[src/rtl/tinyalu_arbiter.sv]
// tinyalu_arbiter: round-robin arbiter/sequencer sharing one TinyALU.
// Ports: clk/reset, req/req_A/req_B/req_op in, ack/rsp_* out, busy, alu_* pins.
module tinyalu_arbiter #(
  parameter int N_REQ   = 4,
  parameter int TIMEOUT = 15
) (
  input  logic               clk,
  input  logic               reset,
  input  logic [N_REQ-1:0]   req,
  input  logic [8*N_REQ-1:0] req_A,
  input  logic [8*N_REQ-1:0] req_B,
  input  logic [3*N_REQ-1:0] req_op,
  output logic [N_REQ-1:0]   ack,
  output logic [N_REQ-1:0]   rsp_valid,
  output logic [15:0]        rsp_result,
  output logic               rsp_err,
  output logic               busy,
  output logic               alu_start,
  output logic [7:0]         alu_A,
  output logic [7:0]         alu_B,
  output logic [2:0]         alu_op,
  input  logic               alu_done,
  input  logic [15:0]        alu_result
);

  localparam int PW = (N_REQ > 1) ? $clog2(N_REQ) : 1;
  localparam int CW = $clog2(TIMEOUT + 1);

  typedef enum logic [1:0] {
    IDLE  = 2'd0,
    ISSUE = 2'd1,
    RESP  = 2'd2
  } state_t;

  state_t state, state_nxt;

  logic [PW-1:0]    rr_ptr;
  logic [PW-1:0]    g_q;
  logic [PW-1:0]    gnt_idx;
  logic             any_req;
  logic [7:0]       a_q, b_q;
  logic [2:0]       op_q;
  logic [CW-1:0]    cnt;
  logic [15:0]      res_q;
  logic             err_q;
  logic [N_REQ-1:0] ack_q;

  logic [2:0] sel_op;
  logic       sel_alu;
  logic       timeout;

  // Walk downward so the lowest offset from rr_ptr wins.
  always_comb begin
    gnt_idx = '0;
    any_req = 1'b0;
    for (int k = N_REQ - 1; k >= 0; k--) begin
      if (req[(int'(rr_ptr) + k) % N_REQ]) begin
        gnt_idx = PW'((int'(rr_ptr) + k) % N_REQ);
        any_req = 1'b1;
      end
    end
  end

  assign sel_op  = req_op[3*int'(gnt_idx) +: 3];
  assign sel_alu = (sel_op != 3'd0) && (sel_op <= 3'd4);
  assign timeout = (cnt == CW'(TIMEOUT - 1));

  always_ff @(posedge clk) begin
    if (reset) state <= IDLE;
    else       state <= state_nxt;
  end

  always_comb begin
    state_nxt = state;
    unique case (state)
      IDLE: begin
        if (any_req) state_nxt = sel_alu ? ISSUE : RESP;
      end
      ISSUE: begin
        if (alu_done || timeout) state_nxt = RESP;
      end
      RESP:    state_nxt = IDLE;
      default: state_nxt = IDLE;
    endcase
  end

  always_ff @(posedge clk) begin
    if (reset) begin
      rr_ptr <= '0;
      g_q    <= '0;
      a_q    <= '0;
      b_q    <= '0;
      op_q   <= '0;
      cnt    <= '0;
      res_q  <= '0;
      err_q  <= 1'b0;
      ack_q  <= '0;
    end else begin
      ack_q <= '0;
      unique case (state)
        IDLE: begin
          if (any_req) begin
            g_q    <= gnt_idx;
            rr_ptr <= PW'((int'(gnt_idx) + 1) % N_REQ);
            ack_q  <= N_REQ'(1) << gnt_idx;
            a_q    <= req_A[8*int'(gnt_idx) +: 8];
            b_q    <= req_B[8*int'(gnt_idx) +: 8];
            op_q   <= sel_op;
            cnt    <= '0;
            res_q  <= '0;
            // Local ops resolve here: 000 is fine, 101..111 flag error.
            err_q  <= (sel_op > 3'd4);
          end
        end
        ISSUE: begin
          if (alu_done) begin
            res_q <= alu_result;
            err_q <= 1'b0;
          end else if (timeout) begin
            res_q <= '0;
            err_q <= 1'b1;
          end else begin
            cnt <= cnt + CW'(1);
          end
        end
        default: ;
      endcase
    end
  end

  // Outputs decode only registered state, never live inputs.
  always_comb begin
    ack        = ack_q;
    rsp_valid  = '0;
    rsp_result = '0;
    rsp_err    = 1'b0;
    busy       = (state != IDLE);
    alu_start  = 1'b0;
    alu_A      = '0;
    alu_B      = '0;
    alu_op     = '0;
    unique case (state)
      ISSUE: begin
        alu_start = 1'b1;
        alu_A     = a_q;
        alu_B     = b_q;
        alu_op    = op_q;
      end
      RESP: begin
        rsp_valid  = N_REQ'(1) << g_q;
        rsp_result = res_q;
        rsp_err    = err_q;
      end
      default: ;
    endcase
  end

endmodule

[config.mk]
export PLATFORM = asap7
export DESIGN_NAME = tinyalu_arbiter
export DESIGN_NICKNAME = d
export VERILOG_FILES = /design/src/rtl/tinyalu_arbiter.sv
export SDC_FILE = /design/constraint.sdc
export NUM_CORES = 1
export LEC_CHECK = 0
export BUFFER_PORTS_ARGS = -buffer_cell BUFx2_ASAP7_75t_R
export CORE_ASPECT_RATIO = 0.6
export CORE_UTILIZATION = 28
export CORNER = TC
export DETAILED_ROUTE_END_ITERATION = 6
export PLACE_DENSITY = 0.61
export REMOVE_ABC_BUFFERS = 1
export SLEW_MARGIN = 20
export SYNTH_ARGS = -nofsm -noshare
export SYNTH_HDL_FRONTEND = slang
export SYNTH_SLANG_ARGS = --single-unit
export TNS_END_PERCENT = 100
[constraint.sdc]
# times in ps, capacitances in fF
create_clock -name clk -period 310 [get_ports clk]
set_clock_uncertainty 5 [all_clocks]
set_input_delay 77.5 -clock clk [delete_from_list [all_inputs] [get_ports clk]]
set_output_delay 77.5 -clock clk [all_outputs]
set_load 2 [all_outputs]
[asap7_excerpts/config.mk]
# Some lines of asap7/config.mk
# The design's config.mk overrides what is set with ?=.
export DONT_USE_CELLS          = *x1p*_ASAP7* *xp*_ASAP7*
export DONT_USE_CELLS          += SDF* ICG*
export IO_PLACER_H             ?= M4
export IO_PLACER_V             ?= M5
export PLACE_DENSITY ?= 0.60
export MIN_ROUTING_LAYER       ?= M2
export MIN_CLK_ROUTING_LAYER   ?= M4
export MAX_ROUTING_LAYER       ?= M7
[asap7_excerpts/tech.lef]
# Some lines of asap7/lef/asap7_tech_1x_201209.lef
LAYER M1
  TYPE ROUTING ;
  DIRECTION VERTICAL ;
  PITCH 0.036 ;
  WIDTH 0.018 ;
END M1
LAYER M2
  TYPE ROUTING ;
  DIRECTION HORIZONTAL ;
  WIDTH 0.018 ;
  PITCH 0.045 0.036 ;
END M2
LAYER M3
  TYPE ROUTING ;
  DIRECTION VERTICAL ;
  PITCH 0.036 ;
  WIDTH 0.018 ;
END M3
LAYER M4
  TYPE ROUTING ;
  DIRECTION HORIZONTAL ;
  PITCH 0.048 ;
  WIDTH 0.024 ;
END M4
LAYER M5
  TYPE ROUTING ;
  DIRECTION VERTICAL ;
  PITCH 0.048 ;
  WIDTH 0.024 ;
END M5
LAYER M6
  TYPE ROUTING ;
  DIRECTION HORIZONTAL ;
  PITCH 0.064 ;
  WIDTH 0.032 ;
END M6
LAYER M7
  TYPE ROUTING ;
  DIRECTION VERTICAL ;
  PITCH 0.064 ;
  WIDTH 0.032 ;
  TYPE ROUTING ;
  DIRECTION VERTICAL ;
END M7
# Some lines of asap7/lef/asap7sc7p5t_28_R_1x_220121a.lef
SITE asap7sc7p5t
  CLASS CORE ;
  SIZE 0.054 BY 0.270 ;
END asap7sc7p5t
[asap7_excerpts/setRC.tcl]
# Some lines of asap7/setRC.tcl
# Resistance in kohm and capacitance in fF, per um of wire. Final timing uses extracted values instead.
set_layer_rc -layer M2 -resistance 4.62311E-02 -capacitance 1.84542E-01
set_layer_rc -layer M3 -resistance 3.63251E-02 -capacitance 1.53955E-01
set_layer_rc -layer M4 -resistance 2.03083E-02 -capacitance 1.89434E-01
set_layer_rc -layer M5 -resistance 1.93005E-02 -capacitance 1.71593E-01
set_layer_rc -layer M6 -resistance 1.18619E-02 -capacitance 1.76146E-01
set_layer_rc -layer M7 -resistance 1.25311E-02 -capacitance 1.47030E-01
set_wire_rc -signal -resistance 3.23151E-02 -capacitance 1.73323E-01
set_wire_rc -clock -resistance 5.13971E-02 -capacitance 1.44549E-01
[asap7_excerpts/cells.lib]
/* Parts of the Liberty data used for synthesis and timing (excerpt, values as in the source).
   Cells: for some kinds of gate, the type with the most instances after synthesis (run 1). Some
   cells of the worst setup path after layout (run 1) are included. Some of that path's arcs have
   their delay table, with only the index points near the path's slews and loads. The other tables
   are samples, cut to their first index points. All files have the units and conditions of the
   first. Everything else is left out. */
/* asap7/lib/NLDM/asap7sc7p5t_INVBUF_RVT_TT_nldm_220122.lib.gz */
library (asap7sc7p5t_INVBUF_RVT_TT_nldm_211120) {
  delay_model : table_lookup;
  capacitive_load_unit (1,ff);
  leakage_power_unit : "1pW";
  time_unit : "1ps";
  voltage_unit : "1V";
  nom_temperature : 25;
  nom_voltage : 0.7;
  operating_conditions (PVT_0P7V_25C) {
    process : 1;
    temperature : 25;
    voltage : 0.7;
  }
  lu_table_template (delay_template_7x7_x1) {
    variable_1 : input_net_transition;
    variable_2 : total_output_net_capacitance;
  }
  cell (BUFx12f_ASAP7_75t_R) {
    area : 0.26244;
    pin (Y) {
      direction : output;
      function : "A";
      timing () {
        related_pin : "A";
        timing_sense : positive_unate;
        timing_type : combinational;
        cell_rise (delay_template_7x7_x1) {
          index_1 ("20, 40");
          index_2 ("11.52, 23.04");
          values ( \
            "22.7676, 27.2723", \
            "27.7024, 32.2982" \
          );
        }
      }
    }
    pin (A) {
      direction : input;
      capacitance : 2.34288;
    }
  }
  cell (BUFx6f_ASAP7_75t_R) {
    area : 0.1458;
    pin (Y) {
      direction : output;
      function : "A";
      timing () {
        related_pin : "A";
        timing_sense : positive_unate;
        timing_type : combinational;
        cell_fall (delay_template_7x7_x1) {
          index_1 ("10, 20, 40");
          index_2 ("2.88, 5.76");
          values ( \
            "17.6858, 19.9362", \
            "21.2604, 23.4789", \
            "27.2737, 29.6023" \
          );
        }
      }
    }
    pin (A) {
      direction : input;
      capacitance : 1.20287;
    }
  }
  cell (INVx1_ASAP7_75t_R) {
    area : 0.04374;
    leakage_power () {
      value : 51.1588;
    }
    pin (Y) {
      direction : output;
      function : "!A";
    }
    pin (A) {
      direction : input;
      capacitance : 0.619928;
    }
  }
}
/* asap7/lib/NLDM/asap7sc7p5t_OA_RVT_TT_nldm_211120.lib.gz */
library (asap7sc7p5t_OA_RVT_TT_nldm_211120) {
  cell (OA211x2_ASAP7_75t_R) {
    area : 0.11664;
    leakage_power () {
      value : 158.446;
    }
    pin (Y) {
      direction : output;
      function : "(A1 * B * C) + (A2 * B * C)";
    }
    pin (A1) {
      direction : input;
      capacitance : 0.488092;
    }
    pin (A2) {
      direction : input;
      capacitance : 0.516908;
    }
    pin (B) {
      direction : input;
      capacitance : 0.393812;
    }
    pin (C) {
      direction : input;
      capacitance : 0.404454;
    }
  }
}
/* asap7/lib/NLDM/asap7sc7p5t_SEQ_RVT_TT_nldm_220123.lib */
library (asap7sc7p5t_SEQ_RVT_TT_nldm_220123) {
  lu_table_template (delay_template_7x7) {
    variable_1 : input_net_transition;
    variable_2 : total_output_net_capacitance;
  }
  power_lut_template (passive_power_template_7x1) {
    variable_1 : input_transition_time;
  }
  cell (DFFHQNx1_ASAP7_75t_R) {
    area : 0.2916;
    leakage_power () {
      value : 229.737;
    }
    pin (QN) {
      direction : output;
      function : "IQN";
      timing () {
        related_pin : "CLK";
        timing_sense : non_unate;
        timing_type : rising_edge;
        cell_fall (delay_template_7x7) {
          index_1 ("10, 20, 40");
          index_2 ("1.44, 2.88, 5.76");
          values ( \
            "52.3665, 60.6831, 73.1098", \
            "55.6394, 63.9543, 76.3841", \
            "61.2689, 69.5821, 82.014" \
          );
        }
      }
    }
    pin (CLK) {
      direction : input;
      capacitance : 0.474736;
      internal_power () {
        when : "(!D * !QN)";
        fall_power (passive_power_template_7x1) {
          index_1 ("5, 10");
          values ( \
            "0.573837, 0.570405" \
          );
        }
      }
    }
    pin (D) {
      direction : input;
      capacitance : 0.558822;
    }
    ff (IQN,IQNN) {
      clocked_on : "CLK";
      next_state : "!D";
    }
  }
}
/* asap7/lib/NLDM/asap7sc7p5t_SIMPLE_RVT_TT_nldm_211120.lib.gz */
library (asap7sc7p5t_SIMPLE_RVT_TT_nldm_211120) {
  lu_table_template (delay_template_7x7_x1) {
    variable_1 : input_net_transition;
    variable_2 : total_output_net_capacitance;
  }
  power_lut_template (power_template_7x7_x1) {
    variable_1 : input_transition_time;
    variable_2 : total_output_net_capacitance;
  }
  cell (AND2x2_ASAP7_75t_R) {
    area : 0.08748;
    leakage_power () {
      value : 149.786;
    }
    pin (Y) {
      direction : output;
      function : "(A * B)";
      internal_power () {
        related_pin : "B";
        rise_power (power_template_7x7_x1) {
          index_1 ("5, 10");
          index_2 ("1.44, 2.88, 5.76");
          values ( \
            "0.175097, 0.183024, 0.191141", \
            "0.171715, 0.179555, 0.187858" \
          );
        }
      }
    }
    pin (A) {
      direction : input;
      capacitance : 0.483326;
    }
    pin (B) {
      direction : input;
      capacitance : 0.526322;
    }
  }
  cell (NAND2x2_ASAP7_75t_R) {
    area : 0.1458;
    pin (Y) {
      direction : output;
      function : "(!A) + (!B)";
      timing () {
        related_pin : "A";
        timing_sense : negative_unate;
        timing_type : combinational;
        cell_rise (delay_template_7x7_x1) {
          index_1 ("5, 10, 20");
          index_2 ("5.76, 11.52");
          values ( \
            "19.0595, 30.568", \
            "20.89, 32.3737", \
            "24.5359, 36.0475" \
          );
        }
      }
    }
    pin (A) {
      direction : input;
      capacitance : 1.92205;
    }
    pin (B) {
      direction : input;
      capacitance : 2.03952;
    }
  }
  cell (NOR2x1_ASAP7_75t_R) {
    area : 0.08748;
    leakage_power () {
      value : 82.0628;
    }
    pin (Y) {
      direction : output;
      function : "(!A * !B)";
    }
    pin (A) {
      direction : input;
      capacitance : 1.00136;
    }
    pin (B) {
      direction : input;
      capacitance : 1.01718;
    }
  }
  cell (NOR2x2_ASAP7_75t_R) {
    area : 0.1458;
    pin (Y) {
      direction : output;
      function : "(!A * !B)";
      timing () {
        related_pin : "B";
        timing_sense : negative_unate;
        timing_type : combinational;
        cell_fall (delay_template_7x7_x1) {
          index_1 ("10, 20, 40");
          index_2 ("1.44, 2.88");
          values ( \
            "9.17407, 11.6296", \
            "11.8038, 14.945", \
            "15.4181, 19.7415" \
          );
        }
      }
    }
    pin (A) {
      direction : input;
      capacitance : 1.93079;
    }
    pin (B) {
      direction : input;
      capacitance : 2.05083;
    }
  }
}
# Yosys cells after proc, flatten, opt, wreduce, memory -nomap -nowiden

Cells that the tools add are included.

Output and inout port bits: 46
Input port bits: 99
Word-level logic and storage cells: 96
Register bits: 50

Muxes and demuxes: 42
$lt $le $gt $ge: 6
Bitwise gates (word level): 5
$add $sub $neg: 5
$mul: 1
Shifts and indexed selects: 5
Equal/unequal tests: 8
Reductions and logical operators: 14

Operators with widths:

| operator                                                    | number |
|---|---|
| two-way mux 16 bit                                          | 4 |
| indexed part select 32 x 6 -> 8 bit                         | 2 |
| case mux 16 bit (2 select lines)                            | 1 |
| two-way mux 1 bit                                           | 16 |
| two-way mux 4 bit                                           | 4 |
| two-way mux 8 bit                                           | 2 |
| two-way mux 2 bit                                           | 7 |
| less-than comparator 3 x 4 -> 1 bit (second input constant) | 3 |
| indexed part select 12 x 5 -> 3 bit                         | 1 |
| binary-select mux 1 bit (select 2 bit)                      | 4 |
| inequality test 2 bit (second input constant)               | 4 |
| case mux 4 bit (2 select lines)                             | 1 |
| << shifter 1 x 2 -> 4 bit (first input constant)            | 2 |
| OR reduction 2 bit                                          | 3 |
| adder 2 x 1 -> 2 bit (second input constant)                | 2 |
| adder 2 bit (second input constant)                         | 2 |
| adder 4 x 1 -> 4 bit (second input constant)                | 1 |
| == test 4 bit (second input constant)                       | 1 |
| multiplier 2 x 2 -> 4 bit (first input constant)            | 1 |
| case mux 2 bit (2 select lines)                             | 1 |
| AND reduction 2 bit                                         | 2 |
| AND reduction 4 bit                                         | 1 |
| nonzero test 2 bit                                          | 2 |
| bitwise AND 1 bit (first input constant)                    | 3 |
| 15 further kinds                                            | 16 |

# Longest topological paths before layout

Gate-level depths: netlist (run 1).

Depth after elaboration: 17
Gate-level depth with buffers: 8
Gate-level depth less buffers: 7

# Least setup slack after synthesis (run 1)

No wires, ideal clock.

Kind: reg2out
From: register state[1]
To: output rsp_result[0]
Setup slack: -11.8 ps
Arrival time: 239.3 ps
Stages on the path, launching flop included: 7
Data required time: 227.5 ps
Path through: DFFHQNx1 -> BUFx2 -> BUFx2 -> INVx1 -> NAND2x1 -> BUFx2 -> NOR2x1

Word-level cells in the longest chain between the ends: 2

RTL lines:

| element                | line | text |
|---|---|---|
| from (decl)            | 35   | `state_t state, state_nxt;` |
| from (signal assigned) | 70   | `else state <= state_nxt;` |
| == test 2 bit          | 142  | `unique case (state)` |
| two-way mux 16 bit     | 142  |  |
| to (decl)              | 15   | `output logic [15:0] rsp_result,` |

Every way passes these cells.

# Worst setup path in the final report (run 1)

From: register state[1]
To: output alu_B[7]

Word-level cells in the longest chain between the ends: 2

RTL lines:

| element                | line | text |
|---|---|---|
| == test 2 x 1 -> 1 bit | 142  |  |
| two-way mux 8 bit      | 142  |  |
| to (decl)              | 20   | `output logic [7:0] alu_B,` |

Every way passes these cells.

# Use of the excerpt's cells after synthesis (run 1)

Cells by type:

| library cell                  | number | total area (um^2) |
|---|---|---|
| DFFHQNx1                      | 50     | 14.580 |
| AND2x2                        | 47     | 4.112 |
| NOR2x1                        | 41     | 3.587 |
| OA211x2                       | 34     | 3.966 |
| INVx1                         | 28     | 1.225 |
| BUFx6f                        | 1      | 0.146 |
| types not in the excerpt (24) | 164    | 16.417 |
| total                         | 365    | 44.032 |

# Worst setup path after layout (run 1), arc by arc

Loads are pin plus wire capacitance. Wire resistance can move a delay away from a plain table lookup.

Kind: reg2out
Launch clock arrival: 58.5 ps

Arcs:

| library cell | timing arc | transitions | wire delay to the input (ps) | input transition (ps) | fanout | load capacitance (fF) | cell delay (ps) | arrival at the output (ps) |
|---|---|---|---|---|---|---|---|---|
| DFFHQNx1     | CLK->QN    | rise->fall  | 0.0                          | 27.6                  | 2      | 2.46                  | 63.5            | 122.1 |
| BUFx6f       | A->Y       | fall->fall  | 0.2                          | 32.6                  | 2      | 3.59                  | 25.5            | 147.8 |
| NAND2x2      | A->Y       | fall->rise  | 0.5                          | 9.8                   | 4      | 6.27                  | 21.4            | 169.7 |
| BUFx12f      | A->Y       | rise->rise  | 1.0                          | 35.2                  | 8      | 17.84                 | 28.2            | 198.9 |
| NOR2x2       | B->Y       | rise->fall  | 2.5                          | 22.0                  | 1      | 1.81                  | 12.9            | 214.3 |
| BUFx6f       | A->Y       | fall->fall  | 0.3                          | 18.1                  | 1      | 2.25                  | 20.0            | 234.7 |

Arrival time: 235.0 ps
Data required time: 227.5 ps
Setup slack: -7.5 ps

==> results_dict.tcl, run 1 <==
set metrics [dict create \
    clkPwrFrac_pct 9.9 \
    clkSinkCount 50 \
    outcome "finished with violations" \
    synthTopCellsByCount "DFFHQNx1 (50), AND2x2 (47), NOR2x1 (41)" \
    grt_pass1_wl_mm 1.91 \
    power.leakage_nw 61.0 \
    p_comb_share_pct 59.6 \
    start_util_pct 28.9 \
    cts_max_path_buffers 2 \
    gp_congestion 0.546 \
    hold_class "input pin to register" \
    insertion_delay_ps 60 \
    irDropWorstVdd_v 0.00595 \
    cp_max_fo 8 \
    core_region_area_um2 153 \
    drive_gt1_share_pct 60.9 \
    post_dp_cell_area_um2 57.4 \
    critPathKind "register to primary output" \
    power_frac_seq_pct 30.5 \
    post-route-period-util_pct 102 \
    clk_pin_slew_worst_paths_ps 28 \
    fin_area_um2 62.8 \
    die_h_um 11.7 \
    hold_viol 0 \
    relSlewSlack_pct 74.0 \
    grt_pass1_vias 3860 \
    fp.dieW_um 18.2 \
    netlist_instances 365 \
    synth_warnings 1 \
    port_buffers 144 \
    powerDensity_nw_per_um2 18400 \
    p_int_mw 0.720 \
    root_buffer "BUFx4" \
    synth_top_area_share_pct 33.1 \
    violations "setup timing" \
    vias_per_cell 6.62 \
    htreeDepth 2 \
    hpwlAfterDp_um 986 \
    synth_cell_types 30 \
    yosysMostFrequentCell "DFFHQNx1" \
    vias 3998 \
    ant_nets 0 \
    min_period_ps 318 \
    wl_per_cell_um 2.13 \
    io_pins 145 \
    grt_max_degree 27 \
    die_area_um2 213 \
    start_kind "register" \
    layout.nets 632 \
    netSwitchingPower_mw 0.435 \
    grt-ovfl-total 0 \
    synth.area.top_cells "DFFHQNx1 (33%), AND2x2 (9.3%), OA211x2 (9.0%)" \
    finalMaxSlewViolations 0 \
    cp.required_ps 228 \
    fmax_mhz 3150 \
    rsz0062_at_grt "true" \
    ys_ff_latch 50 \
    post_synth.cell_area_avg_um2 0.121 \
    drt_iter0_markers 94 \
    postSynth.asyncResetShare_pct 0 \
    hold_buffers 0 \
    grt_util_all_layers_pct 7.05 \
    cap_violations 0 \
    cts_made_buffers 5 \
    drt_wl_total_mm 1.29 \
    cts_tree "built" \
    synth_area_um2 44.0 \
    drc 0 \
    worst_setup_path_end_kind "primary output" \
    finish.utilization_pct 41.2 \
    row_count 35 \
    ys_seq_area_share_pct 33.1 \
    arrival_ps 235 \
    finalWorstSetupSlack_ps -7.51 \
    setup_violations 33 \
    worst_slew_pin_slew_ps 83.3 \
    area_growth_syn_to_layout_pct 42.7 \
    yosys.area.top_type "DFFHQNx1" \
    swShare_pct 37.7 \
    dr.pass1.iters 4 \
    num_antenna_cells 0 \
    synth_ff_type "DFFHQNx1" \
]
-- timing repair --
item | in CTS | in global routing
gates cloned | 1 | 2
setup buffers | 10 | 1
setup endpoints to repair | 45 | 55
resized for setup | 44 | 46
pin swaps | 3 | 11
-- area by class of cell --
| class | instances | area (um2) |
|---|---|---|
| clock inverter | 1 | 0.102 |
| timing repair buffer | 187 | 16.5 |
| tap | 70 | 2.04 |
| inverter | 29 | 1.31 |
| multi-input combinational | 260 | 27.5 |
| clock buffer | 7 | 0.787 |
| fill | 777 | 89.8 |
| sequential | 50 | 14.6 |
-- layout by cell type (no fill, tap or decap), types with 18 or more instances in the layout --
cell type / synthesis / layout
NOR2x1: 41 / 26
BUFx2: 20 / 114
INVx1: 28 / 26
BUFx6f: 1 / 28
OA21x2: 18 / 18
AND3x1: 20 / 19
OA211x2: 34 / 34
DFFHQNx1: 50 / 50
AO21x1: 25 / 25
BUFx3: 4 / 44
NAND2x1: 21 / 19
AND2x2: 47 / 41
-- routing by layer --
metal  global-route usage [%]  routed length, um  up-vias
M2                       16.6                526     2046
M6                          0                  0        0
M7                          0                  0        -
M1                          -                  -     1599
M3                       11.6                504      287
M5                       1.89                 55        0
M4                       4.83                201       66
-- worst max-delay path: stages, from the launching register on --
cell      delay [ps]
DFFHQNx1          64
BUFx6f            26
NAND2x2           21
BUFx12f           28
NOR2x2            13
BUFx6f            20
-- cells by family after synthesis --
family                    after synthesis  share of synthesized area (%)
AOI/OAI and AO/OA                     109                           28.7
xor gates and xnor gates                2                          0.728
buffers and inverters                  55                           7.62
DFF                                    50                           33.1
and+or+nand+nor                       149                           29.8
-- power by group through the flow --
stage | Sequential [mW] | Combinational, mW | Clock [mW]
floorplan | 0.359 | 0.427 | 0
global placement | 0.353 | 0.601 | 0
detailed placement | 0.353 | 0.606 | 0
CTS | 0.347 | 0.650 | 0.117
global route | 0.356 | 0.721 | 0.122
finish | 0.352 | 0.689 | 0.114
-- path summary, 6_finish.rpt --
| path | startpoint | end | slack, ps | depth (start not counted) |
|---|---|---|---|---|
| setup / recovery | state[1] | alu_B[7] | -8 | 5 |
| hold / removal | reset | cnt[2] | 33 | 2 |
| setup reg to reg | rr_ptr[1] | b_q[1] | 1 | 8 |
| hold reg to reg | cnt[2] | cnt[2] | 58 | 1 |
-- stage by stage --
| stage | TNS (ps) | power, mW | std cells | hold WS (ps) | worst slack [ps] |
|---|---|---|---|---|---|
| 3_5_place_dp | -653 | 0.959 | 582 | 57.2 | -37.5 |
| 3_3_place_gp | -547 | 0.954 | 582 | 57.1 | -33.4 |
| 5_1_grt | -495 | 1.20 | 604 | 32.2 | -15.2 |
| 4_1_cts | -174 | 1.11 | 601 | 33.3 | -8.65 |
| 2_1_floorplan | -2368 | 0.786 | 339 | 54.2 | -63.2 |
| 6_report | -141 | 1.15 | 604 | 32.7 | -7.51 |
-- flip-flops by register name, summed over array words and instances (netlist names) --
| register | count |
|---|---|
| state | 2 |
| res_q | 16 |
| cnt | 4 |
| g_q | 2 |
| err_q | 1 |
| a_q | 8 |
| ack | 4 |
| b_q | 8 |
| op_q | 3 |
| rr_ptr | 2 |
Power figures use the tool's default switching activity.
==> run 2: changes to the inputs <==
CTS_BUF_LIST = BUFx4_ASAP7_75t_R BUFx8_ASAP7_75t_R BUFx16f_ASAP7_75t_R   (was unset)
==> results_dict.tcl, run 2 (synthesis gave the netlist of run 1 again) <==
set metrics [dict create \
    gp_congestion 0.546 \
    area_growth_syn_to_layout_pct 42.4 \
    wl_m4_um 207 \
    wl_per_cell_um 2.13 \
    setup_violations 33 \
    final_cells 604 \
    power_mw 1.14 \
    finalMaxSlewViolations 0 \
    grt_util_all_layers_pct 7.04 \
    drt_iter0_markers 95 \
    core_region_area_um2 153 \
    min_path_cells 2 \
    hold_buffers 0 \
    io_pins 145 \
    cts_tree "built" \
    finish.utilization_pct 41.1 \
    layout_common_cells "BUFx2 (113), DFFHQNx1 (50), BUFx3 (44)" \
    dr.pass1.iters 4 \
    layout.nets 632 \
    mostFrequentLayoutCell "BUFx2" \
    powerDensity_nw_per_um2 18200 \
    finalWorstSetupSlack_ps -7.86 \
    hold_class "input pin to register" \
    fmax_mhz 3150 \
    arrival_ps 235 \
    clk_pin_slew_worst_paths_ps 31 \
    hpwlAfterDp_um 986 \
    cp_max_fo 7 \
    relSlewSlack_pct 73.9 \
    numPlacedInstances 582 \
    die_h_um 11.7 \
    irDropWorstVdd_v 0.00603 \
    grt-ovfl-total 0 \
    start_util_pct 28.9 \
    power.leakage_nw 60.8 \
    min_period_ps 318 \
    clkSinkCount 50 \
    grt_max_degree 27 \
    cap_violations 0 \
    rsz0062_at_grt "true" \
    reg2reg_depth 8 \
    start_kind "register" \
    outcome "finished with violations" \
    violations "setup timing" \
    drc 0 \
    die_area_um2 213 \
    reg.largest.list "res_q: 16 flops, a_q: 8 flops, b_q: 8 flops" \
    cp.required_ps 228 \
    cp_cell_sequence "BUFx6f, NAND2x2, BUFx6f, NOR2x1, BUFx3" \
    port_buffers 144 \
    fp.dieW_um 18.2 \
    cts_max_path_buffers 2 \
    vias 4001 \
    root_buffer "BUFx4" \
    hold_viol 0 \
    htreeDepth 2 \
    critical_path.max_stage_delay_ps 68 \
    wl_m2_um 518 \
    crit_path_frequent_cell "BUFx6f" \
    worst_setup_path_end_kind "primary output" \
    drive_gt1_share_pct 60.9 \
    ant_nets 0 \
    drt_wl_total_mm 1.28 \
    hold_ws_ps 32.4 \
    cp_slowest_cell "DFFHQNx1" \
    num_antenna_cells 0 \
    vias_per_cell 6.62 \
    wl_m3_um 507 \
    grt_pass1_vias 3860 \
    row_count 35 \
    largest_reg_flops 16 \
    top_layer "M5" \
    critPathKind "register to primary output" \
    worst_slew_pin_slew_ps 83.6 \
    insertion_delay_ps 59 \
    tns_ps -152 \
    post-route-period-util_pct 103 \
    top_register "res_q" \
    cts_made_buffers 5 \
    grt_pass1_wl_mm 1.91 \
]
-- run 2: path summary, 6_finish.rpt --
kind / start / endpoint / slack, ps
min: reset / cnt[2] / 32
min reg2reg: cnt[2] / cnt[2] / 57
max reg2reg: rr_ptr[1] / b_q[3] / 2
max: state[0] / rsp_result[11] / -8
-- run 2: stage by stage --
step | setup slack [ps] | instance area (um2)
global placement | -33.4 | 57.4
CTS | -8.73 | 60.5
detailed placement | -37.5 | 57.4
global route | -15.0 | 62.7
floorplan | -63.2 | 42.0
finish | -7.86 | 62.7
-- run 2: area by class of cell --
| type | count | area [um2] |
|---|---|---|
| clock buffers | 6 | 0.612 |
| fillers | 780 | 89.9 |
| repair buffers | 187 | 16.5 |
| clock inverters | 2 | 0.160 |
| multi-input cells | 260 | 27.5 |
| well taps | 70 | 2.04 |
| flip-flops and latches | 50 | 14.6 |
| inverters | 29 | 1.31 |
-- run 2: critical path: cells and delay by family (launching register included) --
family / cells / cell delay [ps]
buffers and inverters: 3 / 75
DFF: 1 / 68
and+or+nand+nor: 2 / 29
-- run 2: timing repair --
action | CTS | global route
pin swaps | 3 | 8
setup endpoints to repair | 45 | 54
setup buffers | 10 | 1
gates cloned | 1 | 2
resized for setup | 44 | 46
-- run 2: layer usage --
metal / up-vias / global-route usage, %
M1: 1599 / -
M2: 2036 / 16.6
M3: 301 / 11.6
M4: 65 / 4.83
M5: 0 / 1.83
M6: 0 / 0
M7: - / 0
-- run 2: power by group --
part           internal, mW  switching [mW]
registers             0.302          0.0499
logic                 0.370           0.318
clock network        0.0381          0.0660
